===== src/rtl/key_pkg.sv =====
// Shared constants and helpers for the key debouncer.
// Defaults assume a 50 MHz clk.
package key_pkg;

    localparam int KEY_COUNT           = 4;
    localparam int DEF_DEBOUNCE_CYCLES = 50000;      // 1 ms
    localparam int DEF_REPEAT_DELAY    = 25000000;   // 500 ms
    localparam int DEF_REPEAT_PERIOD   = 10000000;   // 200 ms

    // Repeat counter phase: waiting for the first repeat, then periodic repeats.
    typedef enum logic {
        RPT_DELAY  = 1'b0,
        RPT_PERIOD = 1'b1
    } rpt_phase_e;

    // Bits needed for a counter that runs 0 .. n-1 (at least one bit).
    function automatic int cnt_width(input int n);
        return (n <= 2) ? 1 : $clog2(n);
    endfunction

endpackage


===== src/rtl/key_debounce_if.sv =====
// Key bus: raw active-low buttons in, debounced levels and press pulses out.
interface key_debounce_if
    import key_pkg::*;
#(
    parameter int WIDTH = KEY_COUNT
);
    logic [WIDTH-1:0] key_n;
    logic [WIDTH-1:0] key;
    logic [WIDTH-1:0] press;

    // Button side drives raw levels and watches the clean outputs.
    modport master (output key_n, input key, input press);
    // Debouncer side.
    modport slave  (input key_n, output key, output press);
endinterface


===== src/rtl/key_debounce_channel.sv =====
// One key: two-flop synchronizer, stability counter, debounced level and
// press pulse. Defining KEY_DEBOUNCE_AUTOREPEAT_EN adds a repeat counter that
// regenerates press pulses while the key is held.
//
// Repeat phase (auto-repeat builds only)
//   state      | meaning
//   RPT_DELAY  | key held, waiting REPEAT_DELAY cycles since the accepted press
//   RPT_PERIOD | key held, pulsing every REPEAT_PERIOD cycles
module key_debounce_channel
    import key_pkg::*;
#(
    parameter int DEBOUNCE_CYCLES = DEF_DEBOUNCE_CYCLES,
    parameter int REPEAT_DELAY    = DEF_REPEAT_DELAY,
    parameter int REPEAT_PERIOD   = DEF_REPEAT_PERIOD
) (
    input  logic i_clock,
    input  logic i_reset,
    input  logic i_key_n,
    output logic o_key,
    output logic o_press
);
    localparam int              DB_W    = cnt_width(DEBOUNCE_CYCLES);
    localparam logic [DB_W-1:0] DB_LAST = DB_W'(DEBOUNCE_CYCLES - 1);

    if (DEBOUNCE_CYCLES < 2 || REPEAT_DELAY < 1 || REPEAT_PERIOD < 1) begin : g_param_check
        $error("key_debounce_channel: DEBOUNCE_CYCLES must be >= 2, REPEAT_* >= 1");
    end

    logic            r_sync1;
    logic            r_sync2;
    logic            r_key;
    logic            r_press;
    logic [DB_W-1:0] r_cnt;
    logic            w_s;
    logic            w_differ;
    logic            w_accept;

`ifdef KEY_DEBOUNCE_AUTOREPEAT_EN
    localparam int RPT_MAX = (REPEAT_DELAY > REPEAT_PERIOD) ? REPEAT_DELAY : REPEAT_PERIOD;
    localparam int RPT_W   = cnt_width(RPT_MAX);
    localparam logic [RPT_W-1:0] RPT_DELAY_LAST  = RPT_W'(REPEAT_DELAY - 1);
    localparam logic [RPT_W-1:0] RPT_PERIOD_LAST = RPT_W'(REPEAT_PERIOD - 1);

    logic [RPT_W-1:0] r_rpt_cnt;
    rpt_phase_e       r_rpt_phase;
    logic [RPT_W-1:0] w_rpt_last;

    assign w_rpt_last = (r_rpt_phase == RPT_DELAY) ? RPT_DELAY_LAST : RPT_PERIOD_LAST;
`endif

    assign w_s      = ~r_sync2;
    assign w_differ = (w_s != r_key);
    assign w_accept = w_differ && (r_cnt == DB_LAST);

    // Bring the asynchronous button level into the clock domain; idle is released.
    always_ff @(posedge i_clock) begin
        if (i_reset) begin
            r_sync1 <= 1'b1;
            r_sync2 <= 1'b1;
        end else begin
            r_sync1 <= i_key_n;
            r_sync2 <= r_sync1;
        end
    end

    // Accept a new level after DEBOUNCE_CYCLES consecutive differing samples;
    // pulse press on acceptance of a press (and on repeats when enabled).
    always_ff @(posedge i_clock) begin
        if (i_reset) begin
            r_cnt   <= '0;
            r_key   <= 1'b0;
            r_press <= 1'b0;
`ifdef KEY_DEBOUNCE_AUTOREPEAT_EN
            r_rpt_cnt   <= '0;
            r_rpt_phase <= RPT_DELAY;
`endif
        end else begin
            r_press <= 1'b0;
            if (!w_differ) begin
                r_cnt <= '0;
            end else if (w_accept) begin
                r_cnt   <= '0;
                r_key   <= w_s;
                r_press <= w_s;
            end else begin
                r_cnt <= r_cnt + 1'b1;
            end
`ifdef KEY_DEBOUNCE_AUTOREPEAT_EN
            // A fresh press restarts the delay; a release (or idle key) holds it clear,
            // so the release cycle can never carry a repeat pulse.
            if (w_accept || !r_key) begin
                r_rpt_cnt   <= '0;
                r_rpt_phase <= RPT_DELAY;
            end else if (r_rpt_cnt == w_rpt_last) begin
                r_rpt_cnt   <= '0;
                r_rpt_phase <= RPT_PERIOD;
                r_press     <= 1'b1;
            end else begin
                r_rpt_cnt <= r_rpt_cnt + 1'b1;
            end
`endif
        end
    end

    assign o_key   = r_key;
    assign o_press = r_press;

endmodule


===== src/rtl/key_debounce.sv =====
// key_debounce: WIDTH independent debounce channels behind the key bus.
// Auto-repeat is built in when KEY_DEBOUNCE_AUTOREPEAT_EN is defined.
module key_debounce
    import key_pkg::*;
#(
    parameter int WIDTH           = KEY_COUNT,
    parameter int DEBOUNCE_CYCLES = DEF_DEBOUNCE_CYCLES,
    parameter int REPEAT_DELAY    = DEF_REPEAT_DELAY,
    parameter int REPEAT_PERIOD   = DEF_REPEAT_PERIOD
) (
    input  logic          i_clock,
    input  logic          i_reset,
    key_debounce_if.slave bus
);
    logic [WIDTH-1:0] w_key;
    logic [WIDTH-1:0] w_press;

    for (genvar g = 0; g < WIDTH; g++) begin : g_chan
        key_debounce_channel #(
            .DEBOUNCE_CYCLES (DEBOUNCE_CYCLES),
            .REPEAT_DELAY    (REPEAT_DELAY),
            .REPEAT_PERIOD   (REPEAT_PERIOD)
        ) u_chan (
            .i_clock (i_clock),
            .i_reset (i_reset),
            .i_key_n (bus.key_n[g]),
            .o_key   (w_key[g]),
            .o_press (w_press[g])
        );
    end

    assign bus.key   = w_key;
    assign bus.press = w_press;

endmodule


===== src/flat_wrapper.sv =====
// flat-port wrapper written by rule: the top's interface ports become plain ports
module key_debounce_flat import key_pkg::*;
#(
    parameter int WIDTH           = KEY_COUNT,
    parameter int DEBOUNCE_CYCLES = DEF_DEBOUNCE_CYCLES,
    parameter int REPEAT_DELAY    = DEF_REPEAT_DELAY,
    parameter int REPEAT_PERIOD   = DEF_REPEAT_PERIOD
)
  (i_clock, i_reset, bus_key_n, bus_key, bus_press);
  key_debounce_if #(.WIDTH(WIDTH)) bus_i ();
  input  logic i_clock;
  input  logic i_reset;
  input wire logic [$bits(bus_i.key_n)-1:0] bus_key_n;
  output wire logic [$bits(bus_i.key)-1:0] bus_key;
  output wire logic [$bits(bus_i.press)-1:0] bus_press;
  assign bus_i.key_n = bus_key_n;
  assign bus_key = bus_i.key;
  assign bus_press = bus_i.press;
  key_debounce #(.WIDTH(WIDTH), .DEBOUNCE_CYCLES(DEBOUNCE_CYCLES), .REPEAT_DELAY(REPEAT_DELAY), .REPEAT_PERIOD(REPEAT_PERIOD)) u_core (.i_clock(i_clock), .i_reset(i_reset), .bus(bus_i));
endmodule

===== config.mk =====
export PLATFORM = ihp-sg13g2
export DESIGN_NAME = key_debounce_flat
export DESIGN_NICKNAME = d
export VERILOG_FILES = /design/src/rtl/key_pkg.sv /design/src/rtl/key_debounce_if.sv /design/src/rtl/key_debounce_channel.sv /design/src/rtl/key_debounce.sv /design/src/flat_wrapper.sv
export SDC_FILE = /design/constraint.sdc
export NUM_CORES = 1
export LEC_CHECK = 0
export BUFFER_PORTS_ARGS = -buffer_cell sg13g2_buf_1
export CAP_MARGIN = 10
export CORE_MARGIN = 30
export CORE_UTILIZATION = 65
export CTS_CLUSTER_SIZE = 5
export DETAILED_ROUTE_END_ITERATION = 12
export GPL_TIMING_DRIVEN = 0
export PLACE_DENSITY = 0.87
export RECOVER_POWER = 100
export SYNTH_ARGS = -nofsm -noshare
export SYNTH_HDL_FRONTEND = slang
export SYNTH_SLANG_ARGS = --single-unit

===== constraint.sdc =====
create_clock -name i_clock -period 2.2 [get_ports i_clock]
set_clock_uncertainty 0.15 [all_clocks]
set_input_delay 0.33 -clock i_clock [delete_from_list [all_inputs] [get_ports i_clock]]
set_output_delay 0.33 -clock i_clock [all_outputs]
set_load 0.02 [all_outputs]

==> flow_summary.ini, run 1 <==
[min_path]
hp-class = flip-flop to flip-flop
hp-start = u_core.g_chan[3].u_chan.r_sync1
worstHoldPathCells = 1
min_to = u_core.g_chan[3].u_chan.r_sync2

[finish]
syn2layout_area_growth_pct = 15.1
seq_area_um2 = 3920
final_cell_area_um2 = 8190
multi_input_area_um2 = 2810
instances_no_fill = 512
drive_gt1_share_pct = 6.64
antenna_cells = 0
nets = 520
fillers = 465

[floorplan]
initial_core_util_pct = 67.0
tap_cells = 0
row_count = 27
die-width_um = 165
coreArea_um2 = 10600
die_area_um2 = 27100
die_y_um = 165
io_pins = 14

[setup_path]
cp-end-kind = flip-flop
start_kind = flip-flop
critPathRequiredTime_ns = 2.26
critical_path_class = flip-flop to flip-flop
slowest_stage = or4_1
timing.rr.start = u_core.g_chan[2].u_chan.r_cnt[0]
cp_max_fo = 8
crit_arrival_ns = 1.89
max_stage_delay_ns = 0.26
cpMostUsedCell = buf_1
reg2reg_depth = 9
r2r-end = u_core.g_chan[2].u_chan.r_cnt[12]
reg2reg_slack_ns = 0.37
cp_cell_sequence = nand4_1 -> buf_4 -> buf_1 -> or4_1 -> o21ai_1 -> buf_1 -> buf_1 -> buf_1 -> nor2_1

[timing]
drv_fanout = 1
fin_crit_ns = 1.83
relSlewSlack_pct = 87.1
rsz0062_at_grt = no
setup_slack_ns = 0.369
tightestPinTransition_ns = 0.324
setup_violations = 0
fin_crit_sh_pct = 83.2
final.setup.tns_ns = 0
fmax_mhz = 546
hold_viol_final = 0
finalMaxSlewViolations = 0

[clock_tree]
path_clk_slew_ns = 0.03
cts_resized = 0
insertion_delay_ns = 0.33
cts_max_level = 4
numClockSinks = 80
cts-root-buf = buf_4
cts-buffers-inserted = 17
cts.path.max_buffers = 2
cts_tree = built

[synthesis]
yosysWarningCount = 1
synthDistinctLibCells = 24
avgSynthCellArea_um2 = 18.3
syn_area_um2 = 7120
synthCells = 390
synth_seq_cells = 80
yosysSeqAreaShare_pct = 55.0

[grt]
grt_max_degree = 17
track_usage_pct = 5.03
grt_pass1_vias = 2755
antenna_found_initial = 0
grt_overflow = 0
grt_pass1_wl_um = 15500

[placed_design]
port_buffers = 13
dp_hpwl_um = 6970
place_area_um2 = 7850
dp.cells = 491
globalplace.congestion = 0.480
post-place-ws_ns = 0.418

[drt]
vias_per_cell = 5.47
dr.pass1.iters = 4
wire_per_inst_um = 18.4
drc = 0
dr_wl_metal4_um = 314
ant_nets = 0
wl_metal3_um = 3650
routed-via-count = 2801
first_iter_violations = 240
wl_metal2_um = 5440
routed_wl_um = 9400

[power_and_ir_drop]
p_per_area_nw_per_um2 = 355
peakVddDrop_mv = 4.87
p_leak_nw = 189

[status]
failed_checks = fanout limit
outcome = finished, violations left

[job]
maxCapViolations = 0
layout by cell type, fill, tap and decap left out, drive strengths merged, types with 15 or more instances in the layout:
cell,netlist,routed
nor4,21,21
dfrbpq,80,80
buf,23,62
nor2,68,68
inv,15,15
or2,19,19
tiehi,1,80
xnor2,44,44
nand2,19,19
nand4,19,19
flip-flops by register name, indices dropped and copies added (netlist names):
signal / cells
u_core.g_chan.u_chan.r_sync1: 4
u_core.g_chan.u_chan.r_cnt: 64
u_core.g_chan.u_chan.o_key: 4
u_core.g_chan.u_chan.r_sync2: 4
u_core.g_chan.u_chan.o_press: 4
metrics by stage:
stage	power, W	hold WS [ns]	util, %
4_1_cts	0.00293	0.00355	77.9
3_3_place_gp	0.00202	0.118	73.3
6_report	0.00291	0.130	77.1
5_1_grt	0.00298	0.141	77.1
2_1_floorplan	0.00202	0.116	-
3_5_place_dp	0.00203	0.119	73.9
layout make-up:
class	instances	area share, %
clock buffer	17	4.78
inverter	15	0.996
sequential	80	47.8
buffer	23	2.33
multi-input combinational	271	34.2
tie	80	7.09
timing repair buffer	26	2.75
metal layers:
layer / part of all wire (%) / up-vias / GRT usage [%]
Metal4: 3.3 / 0 / 0.0506
Metal2: 58 / 1188 / 13.6
Metal3: 39 / 73 / 7.21
Metal1: - / 1540 / -
Metal5: 0 / - / 0
timing repair:
action                                 CTS  global route
setup buffers                            0             0
endpoints found under the hold margin    2             2
hold buffers                             2             2
power by group:
part / internal [W] / switching [W]
logic: 0.0000133 / 0.0000295
registers: 0.00196 / 0.00000348
clock network: 0.000547 / 0.000351
cells in the mapped netlist (all sizes together):
cell | number | area, µm²
tiehi | 1 | 7.26
nand4 | 19 | 207
and4 | 2 | 29.0
nor2 | 68 | 602
nand2b | 3 | 27.2
nor2b | 2 | 18.1
o21ai | 11 | 99.8
or2 | 19 | 172
inv | 15 | 81.6
xnor2 | 44 | 639
nor4 | 21 | 229
or4 | 4 | 58.1
nand3 | 14 | 127
buf | 23 | 252
nand2 | 19 | 138
nor3 | 13 | 118
xor2 | 14 | 203
or3 | 8 | 102
a21oi | 10 | 90.7
dfrbpq | 80 | 3920
worst max-delay path by stage:
stage | startpoint | endpoint | depth (start not counted)
final | u_core.g_chan[2].u_chan.r_cnt[0] | u_core.g_chan[2].u_chan.r_cnt[12] | 9
after CTS | u_core.g_chan[2].u_chan.r_cnt[0] | u_core.g_chan[2].u_chan.r_cnt[12] | 9
after floorplan | u_core.g_chan[3].u_chan.r_cnt[0] | u_core.g_chan[3].u_chan.r_cnt[11] | 7
after global routing | u_core.g_chan[2].u_chan.r_cnt[0] | u_core.g_chan[2].u_chan.r_cnt[12] | 9
after detailed placement | u_core.g_chan[2].u_chan.r_cnt[0] | u_core.g_chan[2].u_chan.r_cnt[12] | 9
after global placement | u_core.g_chan[2].u_chan.r_cnt[0] | u_core.g_chan[2].u_chan.r_cnt[11] | 7
critical path, delay by kind of cell, from the launching register on:
kind	cells	cell delay [ns]
buf+inv	5	0.74
flops	1	0.24
compound gates	1	0.11
simple gates	3	0.47
cell families after synthesis:
family          count (synthesis)  synth area share (%)
compound gates                 21                  2.68
xor+xnor                       58                  11.8
buf+inv                        38                  4.69
flops                          80                  55.0
other cells                     1                 0.102
simple gates                  192                  25.7
No activity file was read; power rests on OpenSTA's default activity.
==> inputs of run 2 (changes only) <==
CORE_UTILIZATION = 55   (was 65)
PLACE_DENSITY = 0.78   (was 0.87)
clock period = 1.55 ns   (was 2.2 ns; I/O delays follow)
==> run 2 against run 1 <==
  * The run still ends with fanout limit unresolved
  * Highest routed layer unchanged
  * Routed wire length up 5.9%
  * Clock power up 43%
  * Critical path type unchanged
  * Non-clock buffer count up 17
  * Fmax up 23%
  * Register-to-register slack worse by 0.31 ns
  * Die area up 11%
  * Utilization down 11 points
  * Clock-buffer cell count unchanged
  * Power up 43%
  * Via count up 0.64%
  * Critical path depth unchanged
  * Largest cell class unchanged
==> flow_summary.ini, run 2 (synthesized netlist as in run 1, its figures left out) <==
[status]
outcome = finished, violations left
failed_checks = fanout limit

[timing]
whs_ns = 0.0852
setup_slack_ns = 0.0601
drv_fanout = 1
tightestPinTransition_ns = 0.339
fin_crit_ns = 1.49
finalMaxSlewViolations = 0
relSlewSlack_pct = 86.5
setup_violations = 0
hold_viol_final = 0
fmax_mhz = 671
fin_crit_sh_pct = 96.1

[finish]
drive_gt1_share_pct = 12.9
fillers = 630
seq_area_um2 = 3930
top_register = u_core.g_chan.u_chan.r_cnt
nets = 537
largest_register_ffs = 64
final_common_cell = tiehi
final_cell_mix = tiehi, dfrbpq_1, buf_1
syn2layout_area_growth_pct = 19.6
antenna_cells = 0
multi_input_area_um2 = 2890

[placed_design]
globalplace.congestion = 0.490
port_buffers = 13
dp_hpwl_um = 7170
post-place-ws_ns = -0.258

[grt]
antenna_found_initial = 0
grt_pass1_vias = 2838
grt_overflow = 0
grt_pass1_wl_um = 16400
grt_max_degree = 17
track_usage_pct = 4.62

[drt]
dr.pass1.iters = 4
drc = 0
routed-via-count = 2819
wire_per_inst_um = 18.8
vias_per_cell = 5.33
first_iter_violations = 125
ant_nets = 0
routed_wl_um = 9950

[clock_tree]
path_clk_slew_ns = 0.03
insertion_delay_ns = 0.34
cts-buffers-inserted = 17
numClockSinks = 80
cts-root-buf = buf_4
cts_max_level = 4
cts_tree = built
cts.path.max_buffers = 2

[floorplan]
row_count = 30
initial_core_util_pct = 55.4
die_y_um = 174
tap_cells = 0
die_area_um2 = 30200
io_pins = 14
die-width_um = 174
coreArea_um2 = 12800

[power_and_ir_drop]
p_leak_nw = 310
peakVddDrop_mv = 3.86
p_per_area_nw_per_um2 = 487

[setup_path]
cp-end-kind = flip-flop
reg2reg_slack_ns = 0.06
crit_arrival_ns = 1.56
r2r-end = u_core.g_chan[2].u_chan.r_cnt[13]
reg2reg_depth = 9
crit_end = u_core.g_chan[2].u_chan.r_cnt[13]
slowest_stage = or4_1
crit_start = u_core.g_chan[2].u_chan.r_cnt[2]
start_kind = flip-flop
worstSetupPathDepth = 9
cp_cell_sequence = nand4_1 -> buf_4 -> buf_2 -> or4_1 -> o21ai_1 -> buf_4 -> buf_8 -> buf_8 -> nor2_2
critical_path_class = flip-flop to flip-flop
critPathBufInv = 5
cp_max_fo = 8
timing.rr.start = u_core.g_chan[2].u_chan.r_cnt[2]
critPathRequiredTime_ns = 1.62
max_stage_delay_ns = 0.23
critPathTopFamily = buffers and inverters

[min_path]
hp-class = input pin to flip-flop

[job]
maxCapViolations = 0
-- run 2: cell count changes in the layout (fill, tap and decap cells not counted), moves of 4 or more --
| cell | before | now |
|---|---|---|
| buf_4 | 2 | 7 |
| dfrbpq_1 | 80 | 75 |
| buf_1 | 43 | 48 |
| nor2_1 | 53 | 39 |
| nor2_2 | 15 | 29 |
| buf_8 | 17 | 21 |
| dfrbpq_2 | 0 | 5 |
-- run 2: worst register-to-register path, stage by stage (launching register included) --
cell	delay, ns
dfrbpq_2	0.21
nand4_1	0.12
buf_4	0.10
buf_2	0.11
or4_1	0.23
o21ai_1	0.13
buf_4	0.13
buf_8	0.08
buf_8	0.08
nor2_2	0.04
-- run 2: per-layer routing --
layer	vias up	GRT usage (%)	wire, µm
Metal5	-	0	0
Metal1	1566	-	-
Metal3	73	6.54	3900
Metal4	0	0.175	311
Metal2	1180	12.5	5740
-- run 2: power by group --
group          switching, W  internal (W)
Clock              0.000507      0.000778
Sequential       0.00000488       0.00279
Combinational     0.0000446     0.0000266
Total              0.000557       0.00359
-- run 2: through the flow --
step                instance area (µm²)  TNS [ns]  power [W]  instances  utilization (%)
floorplan                          7690         0    0.00286        469                -
global placement                   7790         0    0.00287        482             60.6
detailed placement                 7850     -3.71    0.00288        491             61.1
CTS                                8380         0    0.00417        518             65.2
global route                       8520    -0.303    0.00427        529             66.3
finish                             8520         0    0.00415        529             66.3
-- run 2: timing repair --
item                                    in CTS  in global routing
hold buffers                                 4                  0
endpoints found under the setup margin      32                 32
cloned                                       0                  0
gates resized for setup                      7                 12
setup buffers                                6                 11
pin swaps                                    5                  6
endpoints found under the hold margin        4                  0
-- run 2: worst min-delay path by stage --
stage,from,end,slack [ns],cells after the start
detailed placement,u_core.g_chan[3].u_chan.r_sync1,u_core.g_chan[3].u_chan.r_sync2,0.12,1
global placement,u_core.g_chan[0].u_chan.r_sync1,u_core.g_chan[0].u_chan.r_sync2,0.12,1
floorplan,u_core.g_chan[0].u_chan.r_sync1,u_core.g_chan[0].u_chan.r_sync2,0.12,1
finish,i_reset,u_core.g_chan[3].u_chan.r_cnt[15],0.09,5
global route,i_reset,u_core.g_chan[3].u_chan.r_cnt[15],0.07,5
CTS,i_reset,u_core.g_chan[2].u_chan.r_cnt[15],0.07,5
-- run 2: cell type report --
cell class | count | share of cell area (%)
inverter | 15 | 0.959
timing repair buffer | 43 | 4.43
buffer | 23 | 3.15
multi-input combinational | 271 | 33.9
sequential | 80 | 46.1
tie | 80 | 6.82
clock buffer | 17 | 4.60
==> inputs of run 3 (changes only) <==
SETUP_SLACK_MARGIN = 0.4   (was not set)
==> run 3 against run 2 <==
  * The flow still finishes with violations (fanout limit)
  * Hold slack better by 0.046 ns
  * Die area unchanged
  * Sequential share of layout area down 3.6 points
  * Power increased by 3.6%
  * Final cell count is 11% higher
  * Non-clock buffer count increased by 44
  * Clock power grew 10%
  * Largest power group unchanged
==> flow_summary.ini, run 3 (synthesized netlist as in run 1, its figures left out) <==
[placed_design]
dp_hpwl_um = 6920
post-place-ws_ns = -0.163
globalplace.congestion = 0.490
place_area_um2 = 7930
port_buffers = 13

[timing]
drv_fanout = 1
rsz0062_at_grt = yes
setup_slack_ns = 0.119
setup_violations = 0
hold_viol_final = 0
fmax_mhz = 699
tightestPinTransition_ns = 0.279
fin_crit_sh_pct = 92.3
relSlewSlack_pct = 88.9
fin_crit_ns = 1.43
finalMaxSlewViolations = 0

[status]
outcome = finished, violations left
failed_checks = fanout limit

[drt]
routed-via-count = 3115
first_iter_violations = 150
vias_per_cell = 5.31
drc = 0
dr.pass1.iters = 4
wire_per_inst_um = 20.0
ant_nets = 0
routed_wl_um = 11700

[power_and_ir_drop]
peakVddDrop_mv = 4.69
p_per_area_nw_per_um2 = 460
finalPower_w = 0.00430
p_leak_nw = 269

[setup_path]
critical_path_class = flip-flop to flip-flop
slowest_stage = dlygate4sd2_1
critPathTopFamily = buffers and inverters
critPathBufInv = 4
start_kind = flip-flop
max_stage_delay_ns = 0.24
crit_arrival_ns = 1.50
cp_cell_sequence = nand4_1 -> dlygate4sd2_1 -> or4_1 -> o21ai_1 -> buf_1 -> buf_8 -> buf_16 -> nor2_1
critPathRequiredTime_ns = 1.62
cp-end-kind = flip-flop
cp_max_fo = 8

[clock_tree]
cts-root-buf = buf_4
cts_tree = built
cts_max_level = 4
cts-buffers-inserted = 17
insertion_delay_ns = 0.34
numClockSinks = 80
path_clk_slew_ns = 0.03
cts.path.max_buffers = 2

[finish]
top_register = u_core.g_chan.u_chan.r_cnt
antenna_cells = 0
final_cell_mix = buf_1, tiehi, nor2_1, dfrbpq_1, xnor2_1
largest_register_ffs = 64
nets = 581
syn2layout_area_growth_pct = 31.2
drive_gt1_share_pct = 19.3
final_util_pct = 72.7
fillers = 581
final_common_cell = buf_1
final_cell_area_um2 = 9340

[grt]
grt_pass1_wl_um = 18100
grt_max_degree = 17
grt_overflow = 0
grt_pass1_vias = 2978
antenna_found_initial = 0
track_usage_pct = 5.13

[floorplan]
row_count = 30
die_area_um2 = 30200
die-width_um = 174
tap_cells = 0
io_pins = 14
die_y_um = 174
coreArea_um2 = 12800
initial_core_util_pct = 55.4

[min_path]
hp-class = flip-flop to flip-flop

[job]
maxCapViolations = 0
==> run 3: timing repair <==
| action | in CTS | in global routing |
|---|---|---|
| pin swaps | 41 | 24 |
| setup endpoints to repair | 67 | 71 |
| endpoints found under the hold margin | 4 | 0 |
| hold buffers | 4 | 0 |
| setup buffers | 46 | 15 |
| resized for setup | 77 | 33 |
==> run 3: where the power goes <==
part / total [W] / internal [W] / switching (W)
clock: 0.00142 / 0.000879 / 0.000538
sequential: 0.00279 / 0.00279 / 0.00000325
combinational: 0.0000863 / 0.0000362 / 0.0000501
==> run 3: worst register-to-register path, stage by stage, from the launching register on <==
cell and delay [ns]:
dfrbpq_1 0.19, nand4_1 0.10, dlygate4sd2_1 0.24, or4_1 0.18
o21ai_1 0.09, buf_1 0.14, buf_8 0.11, buf_16 0.07
nor2_1 0.03
==> run 3: final cells by class <==
type / instances / area, µm² / area share, %
plain buffers: 23 / 263 / 2.82
repair buffers: 87 / 949 / 10.2
multi-input cells: 271 / 3000 / 32.1
clock buffers: 31 / 494 / 5.28
flip-flops and latches: 80 / 3970 / 42.5
inverters: 15 / 81.6 / 0.874
tie cells: 80 / 581 / 6.22
==> run 3: path summary, 6_finish.rpt <==
path | start | cells after the start | slack (ns) | end
hold reg to reg | u_core.g_chan[2].u_chan.r_sync1 | 1 | 0.13 | u_core.g_chan[2].u_chan.r_sync2
setup / recovery | u_core.g_chan[3].u_chan.r_cnt[2] | 8 | 0.12 | u_core.g_chan[3].u_chan.r_cnt[11]
hold / removal | u_core.g_chan[2].u_chan.r_sync1 | 1 | 0.13 | u_core.g_chan[2].u_chan.r_sync2
setup reg to reg | u_core.g_chan[3].u_chan.r_cnt[2] | 8 | 0.12 | u_core.g_chan[3].u_chan.r_cnt[11]
==> run 3: stage by stage <==
step	TNS, ns	hold slack (ns)	instances
6_report	0	0.131	587
5_1_grt	0	0.145	587
4_1_cts	0	0.126	572
3_5_place_dp	-1.61	0.119	491
3_3_place_gp	0	0.118	482
2_1_floorplan	0	0.111	469
==> run 3: routing by layer <==
metal	wire, µm	vias up	share of wire (%)	global-route usage [%]
Metal1	-	1681	-	-
Metal5	0	-	0	0
Metal4	484	0	4.1	0.248
Metal2	6970	1353	59	14.5
Metal3	4270	81	36	6.71
